`src/rtl/npc_seq_ctrl.sv`:
```
// npc_seq_ctrl - multi-cycle sequencer for the single-issue NPC core.
//
// Owns the architectural PC, fetches one instruction at a time over a
// valid/ready request port, decodes the supported RV32I subset (auipc, lui,
// jal, jalr, addi, ebreak), drives the external combinational ALU and commits
// its results to the GPR file and the PC. Halts on ebreak, an illegal
// instruction, a fetch timeout or a misaligned next PC.
//
// Ports:
//   clk, rst_n                core clock, asynchronous active-low reset
//   ifu_req_valid/ready       fetch request handshake, ifu_addr = pc
//   ifu_rsp_valid, ifu_rdata  fetch response
//   alu_op/imm/pc, rs1_addr   operands for the combinational ALU
//   alu_next_pc, alu_result   ALU outputs, sampled at the end of EXEC
//   rf_wen/waddr/wdata        GPR write port (single-cycle pulse in WB)
//   pc, retire                architectural PC and commit pulse
//   halted, halt_code         sticky halt: 1 ebreak, 2 illegal, 3 bus fault
module npc_seq_ctrl #(
    parameter logic [31:0] RESET_PC      = 32'h8000_0000,
    parameter int          FETCH_TIMEOUT = 255
) (
    input  logic        clk,
    input  logic        rst_n,
    output logic        ifu_req_valid,
    input  logic        ifu_req_ready,
    output logic [31:0] ifu_addr,
    input  logic        ifu_rsp_valid,
    input  logic [31:0] ifu_rdata,
    output logic [4:0]  alu_op,
    output logic [31:0] alu_imm,
    output logic [31:0] alu_pc,
    output logic [4:0]  rs1_addr,
    input  logic [31:0] alu_next_pc,
    input  logic [31:0] alu_result,
    output logic        rf_wen,
    output logic [4:0]  rf_waddr,
    output logic [31:0] rf_wdata,
    output logic [31:0] pc,
    output logic        retire,
    output logic        halted,
    output logic [1:0]  halt_code
);

    typedef enum logic [2:0] {
        S_RESET    = 3'd0,
        S_FETCH    = 3'd1,
        S_WAIT_RSP = 3'd2,
        S_EXEC     = 3'd3,
        S_WB       = 3'd4,
        S_HALT     = 3'd5
    } state_t;

    localparam logic [31:0] EBREAK_C  = 32'h0010_0073;
    localparam logic [9:0]  TIMEOUT_C = 10'(FETCH_TIMEOUT);

    state_t      r_state;
    logic [31:0] r_pc;
    logic [31:0] r_ir;
    logic [9:0]  r_cnt;
    logic        r_req_valid;
    logic [4:0]  r_alu_op;
    logic [31:0] r_alu_imm;
    logic [31:0] r_result;
    logic [31:0] r_next_pc;
    logic        r_rf_wen;
    logic        r_retire;
    logic        r_halted;
    logic [1:0]  r_halt_code;

    // One-hot ALU opcode for a raw instruction word; zero for ebreak/illegal.
    function automatic logic [4:0] f_decode_op(input logic [31:0] w);
        logic [4:0] op;
        op = 5'b00000;
        case (w[6:0])
            7'b0010111: op = 5'b00001;
            7'b0110111: op = 5'b00010;
            7'b1101111: op = 5'b00100;
            7'b1100111: op = (w[14:12] == 3'b000) ? 5'b01000 : 5'b00000;
            7'b0010011: op = (w[14:12] == 3'b000) ? 5'b10000 : 5'b00000;
            default:    op = 5'b00000;
        endcase
        return op;
    endfunction

    // Immediate for a raw instruction word (U, J or I format by opcode).
    function automatic logic [31:0] f_decode_imm(input logic [31:0] w);
        logic [31:0] imm;
        imm = 32'h0000_0000;
        case (w[6:0])
            7'b0010111, 7'b0110111: imm = {w[31:12], 12'h000};
            7'b1101111: imm = {{11{w[31]}}, w[31], w[19:12], w[20], w[30:21], 1'b0};
            7'b1100111, 7'b0010011: imm = {{20{w[31]}}, w[31:20]};
            default:    imm = 32'h0000_0000;
        endcase
        return imm;
    endfunction

    // Sequencer FSM: all state and all outputs are registered here.
    always_ff @(posedge clk or negedge rst_n) begin
        if (!rst_n) begin
            r_state     <= S_RESET;
            r_pc        <= RESET_PC;
            r_ir        <= 32'h0000_0000;
            r_cnt       <= 10'd0;
            r_req_valid <= 1'b0;
            r_alu_op    <= 5'b00000;
            r_alu_imm   <= 32'h0000_0000;
            r_result    <= 32'h0000_0000;
            r_next_pc   <= 32'h0000_0000;
            r_rf_wen    <= 1'b0;
            r_retire    <= 1'b0;
            r_halted    <= 1'b0;
            r_halt_code <= 2'd0;
        end else begin
            // Commit strobes are single-cycle unless re-armed below.
            r_rf_wen <= 1'b0;
            r_retire <= 1'b0;
            case (r_state)
                S_RESET: begin
                    r_state     <= S_FETCH;
                    r_req_valid <= 1'b1;
                end
                S_FETCH: begin
                    // Responses are ignored here; only the request handshake matters.
                    if (ifu_req_ready) begin
                        r_req_valid <= 1'b0;
                        r_cnt       <= 10'd0;
                        r_state     <= S_WAIT_RSP;
                    end
                end
                S_WAIT_RSP: begin
                    // A response on the timeout cycle takes priority over the fault.
                    if (ifu_rsp_valid) begin
                        r_ir      <= ifu_rdata;
                        r_alu_op  <= f_decode_op(ifu_rdata);
                        r_alu_imm <= f_decode_imm(ifu_rdata);
                        r_state   <= S_EXEC;
                    end else if (r_cnt == TIMEOUT_C) begin
                        r_halted    <= 1'b1;
                        r_halt_code <= 2'd3;
                        r_state     <= S_HALT;
                    end else begin
                        r_cnt <= r_cnt + 10'd1;
                    end
                end
                S_EXEC: begin
                    r_alu_op <= 5'b00000;
                    if (r_alu_op != 5'b00000) begin
                        r_result  <= alu_result;
                        r_next_pc <= alu_next_pc;
                        r_state   <= S_WB;
                        // Strobes are armed now so they are visible during WB;
                        // a misaligned target suppresses both.
                        if (alu_next_pc[1:0] == 2'b00) begin
                            r_rf_wen <= (r_ir[11:7] != 5'd0);
                            r_retire <= 1'b1;
                        end
                    end else begin
                        r_halted    <= 1'b1;
                        r_halt_code <= (r_ir == EBREAK_C) ? 2'd1 : 2'd2;
                        r_state     <= S_HALT;
                    end
                end
                S_WB: begin
                    if (r_next_pc[1:0] != 2'b00) begin
                        r_halted    <= 1'b1;
                        r_halt_code <= 2'd3;
                        r_state     <= S_HALT;
                    end else begin
                        r_pc        <= r_next_pc;
                        r_req_valid <= 1'b1;
                        r_state     <= S_FETCH;
                    end
                end
                S_HALT: begin
                    r_state <= S_HALT;
                end
                default: begin
                    r_state <= S_RESET;
                end
            endcase
        end
    end

    assign ifu_req_valid = r_req_valid;
    assign ifu_addr      = r_pc;
    assign alu_op        = r_alu_op;
    assign alu_imm       = r_alu_imm;
    assign alu_pc        = r_pc;
    assign rs1_addr      = r_ir[19:15];
    assign rf_wen        = r_rf_wen;
    assign rf_waddr      = r_ir[11:7];
    assign rf_wdata      = r_result;
    assign pc            = r_pc;
    assign retire        = r_retire;
    assign halted        = r_halted;
    assign halt_code     = r_halt_code;

endmodule

```
`config.mk`:
```
export PLATFORM = ihp-sg13g2
export DESIGN_NAME = npc_seq_ctrl
export DESIGN_NICKNAME = d
export VERILOG_FILES = /design/src/rtl/npc_seq_ctrl.sv
export SDC_FILE = /design/constraint.sdc
export NUM_CORES = 1
export LEC_CHECK = 0
export BUFFER_PORTS_ARGS = -buffer_cell sg13g2_buf_2
export CAP_MARGIN = 10
export CORE_MARGIN = 20
export CORE_UTILIZATION = 47
export CTS_CLUSTER_SIZE = 5
export DETAILED_ROUTE_END_ITERATION = 10
export GPL_TIMING_DRIVEN = 0
export PLACE_DENSITY = 0.79
export SKIP_LAST_GASP = 1
export SYNTH_ARGS = -nofsm -noshare
export SYNTH_HDL_FRONTEND = slang
export SYNTH_SLANG_ARGS = --single-unit
```
`constraint.sdc`:
```
create_clock -name clk -period 1 [get_ports clk]
set_input_delay 0.1 -clock clk [delete_from_list [all_inputs] [get_ports clk]]
set_output_delay 0.1 -clock clk [all_outputs]
set_load 0.02 [all_outputs]
```
# == After elaboration in Yosys (flattened, before gate mapping) ==
# Cells that the tools add are included.
# totals
register_bits,184
in_bits,100
output_inout_bits,181
wordCells,92
# classes
addsub,1
n_eq_ne,21
muxes,36
bitwise_logic,1
reduce_logical,20
# op_table
op,n
one-hot mux 32 bit (3 select lines),1
equality test 32 x 21 -> 1 bit (second input constant),1
2-to-1 mux 10 bit,3
one-hot mux 5 bit (5 select lines),1
one-hot mux 10 bit (2 select lines),1
one-hot mux 3 bit (6 select lines),1
inequality test 2 bit (second input constant),8
equality test 7 x 5 -> 1 bit (second input constant),2
equality test 7 bit (second input constant),2
2-to-1 mux 1 bit,13
2-to-1 mux 3 bit,4
adder 10 x 1 -> 10 bit (second input constant),1
equality test 10 x 8 -> 1 bit (second input constant),1
2-to-1 mux 2 bit,5
2-to-1 mux 5 bit,2
one-hot mux 5 bit (2 select lines),1
AND reduction 2 bit,5
nonzero test 5 bit,2
equality test 7 x 6 -> 1 bit (second input constant),1
equality test 3 x 2 -> 1 bit (second input constant),2
equality test 3 bit (second input constant),2
zero test 3 bit,2
one-hot mux 1 bit (3 select lines),2
one-hot mux 2 bit (3 select lines),1
11 further kinds,15

# == Logic depth before layout (Yosys ltp) ==
# Gate-level depths: netlist of run 1.
# logic_depth
ltp_word,5
mapped_depth,9

# == Worst setup path before layout of run 1 ==
# OpenSTA, ideal clock, no wires.
# synth_path
path_kind,register to register
startpoint,"register r_alu_op[3], in the netlist alu_op[3]"
endpoint,"register r_halt_code[1], in the netlist halt_code[1]"
setup_time_ns,0.117
arrival_ns,0.926
required_ns,0.883
setup_slack_ns,-0.043
stages_incl_launch_ff,6
path_cell_list,dfrbpq_1 > or4_1 > nor3_2 > nor3_1 > or4_1 > and2_1
# synth_between
elab_chain_len,3
# synth_lines
element,line,source
start: declaration,61,logic [4:0] r_alu_op;
start signal: assignment,135,r_alu_op <= f_decode_op(ifu_rdata);
nonzero test 5 bit,148,if (r_alu_op != 5'b00000) begin
inequality test 2 bit (no source line),--,
AND reduction 5 bit (no source line),--,
end signal: assignment,160,r_halt_code <= (r_ir == EBREAK_C) ? 2'd1 : 2'd2;
end: declaration,68,logic [1:0] r_halt_code;
# Every way passes these cells.
# A chain may end at the register's enable or synchronous reset.

# == Worst setup path in the final report of run 1 ==
# layout_path
startpoint,register r_state[2]
endpoint,"register r_alu_imm[19], in the netlist alu_imm[19]"
# layout_between
elab_chain_len,2
# layout_lines
element,line,source
start: declaration,56,state_t r_state;
start signal: assignment,101,r_state <= S_RESET;
start signal: assignment,120,r_state <= S_FETCH;
start signal: assignment,128,r_state <= S_WAIT_RSP;
equality test 3 x 2 -> 1 bit,118,case (r_state)
AND reduction 2 bit (no source line),--,
end signal: assignment,136,r_alu_imm <= f_decode_imm(ifu_rdata);
end: declaration,62,logic [31:0] r_alu_imm;
# Every way passes these cells.

==> results of run 1 <==
-- through the flow --
step / setup slack, ns / std cells
after floorplan: -0.00260 / 674
after global placement: -1.61 / 954
after detailed placement: -0.768 / 1011
after CTS: -0.161 / 1226
after global routing: -0.222 / 1247
final: -0.160 / 1247
-- state kept, by name, summed over array words and instances, names as in the netlist --
| name | flops |
|---|---|
| alu_imm | 32 |
| alu_pc | 32 |
| r_ir | 32 |
| r_next_pc | 32 |
| rf_wdata | 32 |
| r_cnt | 10 |
| alu_op | 5 |
| r_state | 3 |
| halt_code | 2 |
| halted | 1 |
| ifu_req_valid | 1 |
| retire | 1 |
| rf_wen | 1 |
-- cells in the mapped netlist --
cell      number
a22oi_1       16
inv_1         33
buf_8         13
a21oi_2        1
and4_1         1
nand2b_2       1
nor3_2         3
a21o_1         2
nor2_1        16
nor4_1         8
nand2b_1       4
nor2b_1        4
mux2_1       111
and2_1        11
nor4_2         3
nor3_1         7
nor2_2         3
nand2_1       65
buf_2         11
or4_1          3
nand3b_1       2
buf_4          8
nand3_1       22
buf_1         74
dfrbpq_1     184
a21oi_1       10
o21ai_1       45
nand4_1        7
nand2_2        1
or2_1          5
-- critical path, delay by kind of cell, from the launching register on --
| kind | cells | cell delay [ns] |
|---|---|---|
| simple gates | 5 | 0.49 |
| flops | 1 | 0.19 |
| buf+inv | 4 | 0.32 |
-- layer usage --
layer / routed length [um] / vias up / GRT usage
Metal1: - / 3528 / -
Metal2: 25000 / 4003 / 0.320
Metal3: 20300 / 460 / 0.184
Metal4: 3400 / 6 / 0.00576
Metal5: 69 / - / 0
-- cells by family after synthesis --
kind of cell    after synthesis  share of synthesized area
simple gates                166                      0.103
mux                         111                      0.139
buf+inv                     139                     0.0857
compound gates               74                     0.0492
flops                       184                      0.623
-- worst min path at each step --
| stage | to | cells past startpoint |
|---|---|---|
| floorplan | retire | 1 |
| global placement | retire | 2 |
| detailed placement | retire | 2 |
| CTS | alu_op[3] | 3 |
| global route | alu_op[3] | 3 |
| finish | alu_imm[31] | 4 |
-- where the power goes --
| group | internal [mW] | switching [mW] |
|---|---|---|
| combinational | 0.377 | 0.303 |
| clock | 4.79 | 2.55 |
| sequential | 9.99 | 0.0273 |
-- cells in the final DEF, fill, tap and decap left out, drive strengths merged --
cell         instances
nand2b               5
nor2b                4
inv                 41
or4                  3
nand2               66
or2                  5
o21ai               45
nand4                7
nor4                11
and4                 1
nor3                10
nor2                19
nand3               22
buf                575
dfrbpq             184
mux2               111
dlygate4sd3         96
a21o                 2
a21oi               11
and2                11
nand3b               2
a22oi               16
-- layout make-up --
class	instances	area [um2]
sequential	184	9040
multi-input combinational	351	4410
timing repair buffer	524	6870
inverter	33	181
fill	948	6480
clock inverter	8	43.5
buffer	97	1260
clock buffer	50	1510
-- repair_timing --
action,CTS,global route
setup buffers,73,39
endpoints found under the setup margin,178,195
resized for setup,156,103
pin swaps,48,27
hold endpoints to repair,134,0
hold buffers,96,0
==> results.py, run 1 <==
metrics = {
    "finish": {
        "area_growth_syn_to_layout_pct": 61.2,
        "fin_area_mm2": 0.0233,
        "fin_util": 0.783,
        "drive_gt1_frac": 0.392,
        "antenna_cells": 0,
        "fin_nets": 1340,
    },
    "place": {
        "port_buffers": 280,
        "gp_congestion": 0.558,
        "dp_hpwl_um": 27200,
        "placed_cell_area_mm2": 0.0174,
    },
    "die": {
        "initial_core_util": 0.485,
        "fp.dieH_um": 215,
        "coreArea_mm2": 0.0298,
        "die_x_um": 215,
        "dieArea_mm2": 0.0464,
        "tap-cell-count": 0,
        "ios": 281,
        "placementRows": 45,
    },
    "global_route": {
        "grt_max_degree": 17,
        "first_global_vias": 7679,
        "antenna_found_initial": 0,
        "track_usage": 0.124,
        "gr-total-overflow": 0,
        "grt_pass1_wl_um": 63300,
    },
    "timing": {
        "setup_viol": 147,
        "hold_slack_ns": 0.0222,
        "rsz0062_at_grt": "yes",
        "finalCritPeriodShare": 1.16,
        "tns_ns": -14.00,
        "max_freq_ghz": 0.862,
        "worstMarginPinSlew_ns": 0.313,
        "relSlewSlack": 0.875,
        "skew_ns": 0.0129,
        "drv_fanout": 1,
        "finalMaxSlewViolations": 0,
        "period_needed_ns": 1.16,
        "hold_viol": 0,
        "setup_ws_ns": -0.160,
    },
    "worst_setup_path": {
        "cp-start-kind": "flop",
        "crit_end": "alu_imm[19]",
        "critPathRequiredTime_ns": 1.23,
        "crit_chain": "nand2b_2 > nor2_2 > nand2_2 > buf_8 > buf_16 > buf_16 > buf_16 > nand2_1 > nand3_1",
        "reg2reg_slack_ns": -0.16,
        "r2r_start": "r_state[2]",
        "crit_arrival_ns": 1.39,
        "worst_path_max_delay_cell": "dfrbpq_2",
        "endpoint_kind": "flop",
        "crit_path_frequent_cell": "buf_16",
        "path_max_fanout": 8,
        "crit_type": "reg2reg",
        "r2r-end": "alu_imm[19]",
        "reg2reg_depth": 9,
        "startpoint": "r_state[2]",
        "slowest_delay_ns": 0.19,
    },
    "synth": {
        "yosysTopAreaCellShare": 0.623,
        "ys_types": 30,
        "yosys.area.top_type": "dfrbpq_1",
        "syn-cell-area_mm2": 0.0145,
        "syn_inst": 674,
        "synth-warning-count": 1,
        "synth_nets": 774,
        "avgSynthCellArea_um2": 21.5,
        "synth_area_leaders": "dfrbpq_1, mux2_1, buf_1",
        "synth_seq_area_share": 0.623,
        "synth.ff_latch_count": 184,
    },
    "power": {
        "total_power_mw": 18.0,
        "powerDensity_mw_per_mm2": 773,
        "peakVddDrop_uv": 17700,
        "p_leak_nw": 708,
    },
    "worst_hold_path": {
        "min_from": "ifu_rdata[31]",
        "min_path_type": "in2reg",
    },
    "clock_tree": {
        "clockRootBuffer": "buf_8",
        "clockBufferDepth": 3,
        "clkLatencyLatePin_ns": 0.38,
        "cts_tree": "built",
        "cts.sinks": 184,
        "cts_inserted_buffers": 49,
        "clk_pin_slew_ns": 0.03,
        "htreeDepth": 5,
    },
    "drt": {
        "wl_um": 48800,
        "num_vias": 7997,
        "firstDrtPassIters": 5,
        "wl_per_cell_um": 39.1,
        "via_per_inst": 6.41,
        "drt_iter0_drc": 662,
        "drc": 0,
        "ant_nets": 0,
    },
    "run": {
        "cap_violations": 0,
    },
    "outcome": {
        "outcome": "finished with violations",
        "violations": "fanout limit, setup timing",
    },
}
No activity file was read; power rests on OpenSTA's default activity.
==> inputs of run 2 (changes only) <==
Settings changed: CELL_PAD_IN_SITES_DETAIL_PLACEMENT set to 0, CELL_PAD_IN_SITES_GLOBAL_PLACEMENT set to 1, CORE_UTILIZATION 47 to 37, PLACE_DENSITY 0.79 to unset, PLACE_DENSITY_LB_ADDON set to 0.1.
==> results.py, run 2 (synthesized netlist as in run 1, its figures left out) <==
metrics = {
    "outcome": {
        "outcome": "finished with violations",
        "violations": "fanout limit, setup timing",
    },
    "finish": {
        "antenna_cells": 0,
        "area_growth_syn_to_layout_pct": 60.4,
        "drive_gt1_frac": 0.400,
        "final_common_cell": "buf_2",
        "final_cell_mix": "buf_2, dfrbpq_1, buf_1",
        "fin_nets": 1340,
    },
    "drt": {
        "via_per_inst": 5.43,
        "drt_iter0_drc": 239,
        "num_vias": 6775,
        "wl_per_cell_um": 30.3,
        "firstDrtPassIters": 4,
        "wl_um": 37800,
        "drc": 0,
        "ant_nets": 0,
    },
    "clock_tree": {
        "cts.sinks": 184,
        "htreeDepth": 5,
        "clk_pin_slew_ns": 0.03,
        "cts_inserted_buffers": 49,
        "clockBufferDepth": 3,
        "clockRootBuffer": "buf_8",
        "cts_tree": "built",
        "clkLatencyLatePin_ns": 0.37,
    },
    "worst_setup_path": {
        "endpoint_kind": "flop",
        "critPathRequiredTime_ns": 1.25,
        "reg2reg_slack_ns": -0.14,
        "r2r_start": "r_state[1]",
        "startpoint": "r_state[1]",
        "reg2reg_depth": 9,
        "crit_chain": "buf_8 > nand2b_2 > buf_2 > nor2_2 > a22oi_1 > buf_8 > buf_16 > o21ai_1 > nand2_1",
        "crit_type": "reg2reg",
        "cp.depth": 9,
        "slowest_delay_ns": 0.19,
        "path_max_fanout": 8,
        "crit_family": "buffers and inverters",
        "worst_path_max_delay_cell": "dfrbpq_1",
        "cp-start-kind": "flop",
        "crit_arrival_ns": 1.39,
        "cp.buffers_inverters": 4,
        "crit_path_frequent_cell": "buf_8",
        "r2r-end": "r_cnt[5]",
        "crit_end": "r_cnt[5]",
    },
    "global_route": {
        "grt_pass1_wl_um": 55300,
        "track_usage": 0.0858,
        "gr-total-overflow": 0,
        "grt_max_degree": 17,
        "first_global_vias": 7212,
        "antenna_found_initial": 0,
    },
    "timing": {
        "skew_ns": 0.00510,
        "setup_ws_ns": -0.141,
        "rsz0062_at_grt": "yes",
        "worstMarginPinSlew_ns": 0.260,
        "hold_viol": 0,
        "relSlewSlack": 0.896,
        "setup_viol": 164,
        "max_freq_ghz": 0.876,
        "finalCritPeriodShare": 1.14,
        "period_needed_ns": 1.14,
        "drv_fanout": 1,
        "finalMaxSlewViolations": 0,
        "tns_ns": -10.48,
    },
    "run": {
        "cap_violations": 0,
    },
    "die": {
        "tap-cell-count": 0,
        "die_x_um": 238,
        "ios": 281,
        "fp.dieH_um": 238,
        "initial_core_util": 0.380,
        "dieArea_mm2": 0.0565,
        "coreArea_mm2": 0.0380,
        "placementRows": 51,
    },
    "power": {
        "powerDensity_mw_per_mm2": 767,
        "total_power_mw": 17.8,
        "peakVddDrop_uv": 12500,
        "p_leak_nw": 1170,
    },
    "place": {
        "dp_hpwl_um": 27200,
        "port_buffers": 280,
        "gp_congestion": 0.613,
    },
    "worst_hold_path": {
        "min_path_type": "in2reg",
    },
}
## run 2: cell count changes in the layout (fill, tap and decap cells not counted), moves of 5 or more
cell     before  now
buf_16       62   56
nand2_1      36   30
nand2_2      30   36
nor2_1       12    7
nor2_2        7   12
## run 2: worst reg2reg max path, stage by stage (launching register included)
cell and delay (ns):
dfrbpq_1 0.19, buf_8 0.08, nand2b_2 0.07, buf_2 0.09, nor2_2 0.09, a22oi_1 0.15
buf_8 0.12, buf_16 0.08, o21ai_1 0.10, nand2_1 0.06
## run 2: repair_timing
action | 4_1_cts | 5_1_grt
setup endpoints to repair | 168 | 177
gates resized for setup | 155 | 95
setup buffers | 64 | 40
pin swaps | 29 | 41
hold buffers | 99 | 0
hold endpoints to repair | 134 | 0
## run 2: through the flow
stage,instances,setup WS (ns),hold WS [ns],cell area [um2],util
2_1_floorplan,674,-0.00260,0.165,14500,-
3_3_place_gp,954,-1.71,0.244,17000,0.448
3_5_place_dp,1012,-0.810,0.246,17400,0.459
4_1_cts,1224,-0.171,0.0398,22400,0.588
5_1_grt,1247,-0.257,0.0728,23200,0.610
6_report,1247,-0.141,0.0731,23200,0.610
## run 2: area by class of cell
cell class	count	area, um2
repair buffers	524	6590
flip-flops and latches	184	9040
clock inverters	8	43.5
fillers	1875	14800
plain buffers	97	1360
inverters	33	181
clock buffers	50	1510
multi-input cells	351	4490
## run 2: worst min path at each step
stage                   startpoint     endpoint  slack [ns]  cells past startpoint
finish                ifu_rdata[6]  alu_imm[31]        0.07                      4
global route         ifu_rsp_valid   r_state[1]        0.07                      5
CTS                   ifu_rdata[6]  alu_imm[31]        0.04                      4
detailed placement  alu_next_pc[1]       retire        0.25                      2
global placement    alu_next_pc[1]       retire        0.24                      2
floorplan           alu_next_pc[0]       retire        0.16                      1
## run 2: power by group
part	switching [mW]	internal [mW]
Clock	2.36	4.78
Sequential	0.0220	9.99
Combinational	0.273	0.381
Total	2.66	15.2
## run 2: metal layers
layer | up-vias | wire [um] | global-route usage
Metal3 | 72 | 17100 | 0.142
Metal1 | 3528 | - | -
Metal2 | 3175 | 20200 | 0.208
Metal5 | - | 0 | 0
Metal4 | 0 | 392 | 0
==> inputs of run 3 (changes only) <==
Settings changed: CORE_UTILIZATION 37 to 42.
Clock period 1 ns to 1.23 ns, I/O delays scaled along.
==> results.py, run 3 (synthesized netlist as in run 1, its figures left out) <==
metrics = {
    "power": {
        "powerDensity_mw_per_mm2": 683,
        "p_leak_nw": 977,
        "peakVddDrop_uv": 8370,
    },
    "drt": {
        "dr_wl_metal3_um": 16400,
        "highest_layer": "Metal4",
        "firstDrtPassIters": 4,
        "drt-metal2-wl_um": 18900,
        "wl_per_cell_um": 29.8,
        "drt_iter0_drc": 219,
        "ant_nets": 0,
        "drc": 0,
        "metal4_length_um": 225,
        "wl_um": 35500,
        "via_per_inst": 5.35,
        "num_vias": 6377,
    },
    "clock_tree": {
        "clk_pin_slew_ns": 0.03,
        "cts_tree": "built",
        "clockRootBuffer": "buf_8",
        "clockBufferDepth": 3,
        "cts_inserted_buffers": 49,
        "htreeDepth": 5,
        "clkLatencyLatePin_ns": 0.37,
        "cts.sinks": 184,
    },
    "worst_setup_path": {
        "crit_family": "simple AND/OR/NAND/NOR gates",
        "worst_path_max_delay_cell": "or4_1",
        "cp-start-kind": "flop",
        "crit_arrival_ns": 1.46,
        "endpoint_kind": "flop",
        "crit_chain": "buf_8 > nand4_1 > or4_1 > buf_1 > and2_1 > or4_1 > and2_1",
        "crit_type": "reg2reg",
        "cp.buffers_inverters": 2,
        "path_max_fanout": 5,
        "slowest_delay_ns": 0.24,
        "critPathRequiredTime_ns": 1.49,
    },
    "global_route": {
        "antenna_found_initial": 0,
        "grt_max_degree": 17,
        "gr-total-overflow": 0,
        "grt_pass1_wl_um": 51900,
        "first_global_vias": 6999,
        "track_usage": 0.0905,
    },
    "finish": {
        "antenna_cells": 0,
        "fin_area_mm2": 0.0211,
        "final_common_cell": "buf_2",
        "drive_gt1_frac": 0.342,
        "num-fill-cells": 1634,
        "final_cell_mix": "buf_2, dfrbpq_1, buf_1",
        "area_growth_syn_to_layout_pct": 45.8,
        "fin_nets": 1286,
        "fin_util": 0.627,
    },
    "timing": {
        "finalCritPeriodShare": 0.974,
        "hold_viol": 0,
        "worstMarginPinSlew_ns": 0.303,
        "max_freq_ghz": 0.835,
        "finalMaxSlewViolations": 0,
        "period_needed_ns": 1.20,
        "setup_viol": 0,
        "drv_fanout": 1,
        "rsz0062_at_grt": "yes",
        "hold_slack_ns": 0.0118,
        "skew_ns": 0.00487,
        "tns_ns": 0,
        "relSlewSlack": 0.879,
    },
    "run": {
        "cap_violations": 0,
    },
    "die": {
        "tap-cell-count": 0,
        "initial_core_util": 0.430,
        "ios": 281,
        "die_x_um": 226,
        "coreArea_mm2": 0.0336,
        "dieArea_mm2": 0.0509,
        "fp.dieH_um": 226,
        "placementRows": 48,
    },
    "place": {
        "placed_cell_area_mm2": 0.0174,
        "port_buffers": 280,
        "gp_congestion": 0.600,
        "dp_hpwl_um": 27100,
    },
    "worst_hold_path": {
        "min_path_type": "in2reg",
    },
    "outcome": {
        "violations": "fanout limit",
        "outcome": "finished with violations",
    },
}
## run 3: area by class of cell
| type | instances | area, um2 | share of cell area |
|---|---|---|---|
| clock buffers | 49 | 1500 | 0.0713 |
| repair buffers | 462 | 5030 | 0.238 |
| inverters | 33 | 180 | 0.00852 |
| flip-flops and latches | 184 | 9020 | 0.428 |
| plain buffers | 105 | 1050 | 0.0498 |
| clock inverters | 8 | 43.5 | 0.00206 |
| multi-input cells | 351 | 4260 | 0.202 |
## run 3: report_power, final
part	switching (mW)	internal, mW
Combinational	0.214	0.308
Sequential	0.0163	8.12
Clock	1.86	3.88
## run 3: stage by stage
step | power, mW | instances | setup WS [ns]
4_1_cts | 14.5 | 1175 | 0.00288
3_5_place_dp | 8.53 | 1013 | -0.538
2_1_floorplan | 8.27 | 674 | 0.187
3_3_place_gp | 8.54 | 954 | -1.48
6_report | 14.4 | 1192 | 0.0319
5_1_grt | 14.7 | 1192 | -0.0483
## run 3: final timing paths
| path | from | end | slack [ns] | cells after the start |
|---|---|---|---|---|
| worst max-delay path | r_cnt[0] | halt_code[1] | 0.03 | 7 |
| worst min-delay path | ifu_rsp_valid | r_state[2] | 0.01 | 4 |
| worst max register to register | r_cnt[0] | halt_code[1] | 0.03 | 7 |
| worst min register to register | r_next_pc[31] | alu_pc[31] | 0.27 | 1 |
| max in group asynchronous | rst_n | rf_wdata[22] | 0.37 | 5 |
| min in group asynchronous | rst_n | rf_wdata[0] | 0.28 | 3 |
## run 3: repair_timing
action	in CTS	in global routing
setup endpoints to repair	139	114
hold buffers	98	0
pin swaps	3	15
resized for setup	37	28
endpoints found under the hold margin	134	0
setup buffers	8	18
## run 3: routing by layer
layer,track usage,vias to the layer above
Metal1,-,3397
Metal2,0.219,2931
Metal3,0.150,49
Metal4,0.000602,0
Metal5,0,-
## run 3: worst register-to-register path, stage by stage (launching register included)
cell and delay, ns:
dfrbpq_1 0.18, buf_8 0.08, nand4_1 0.10, or4_1 0.24, buf_1 0.08, and2_1 0.11
or4_1 0.21, and2_1 0.08
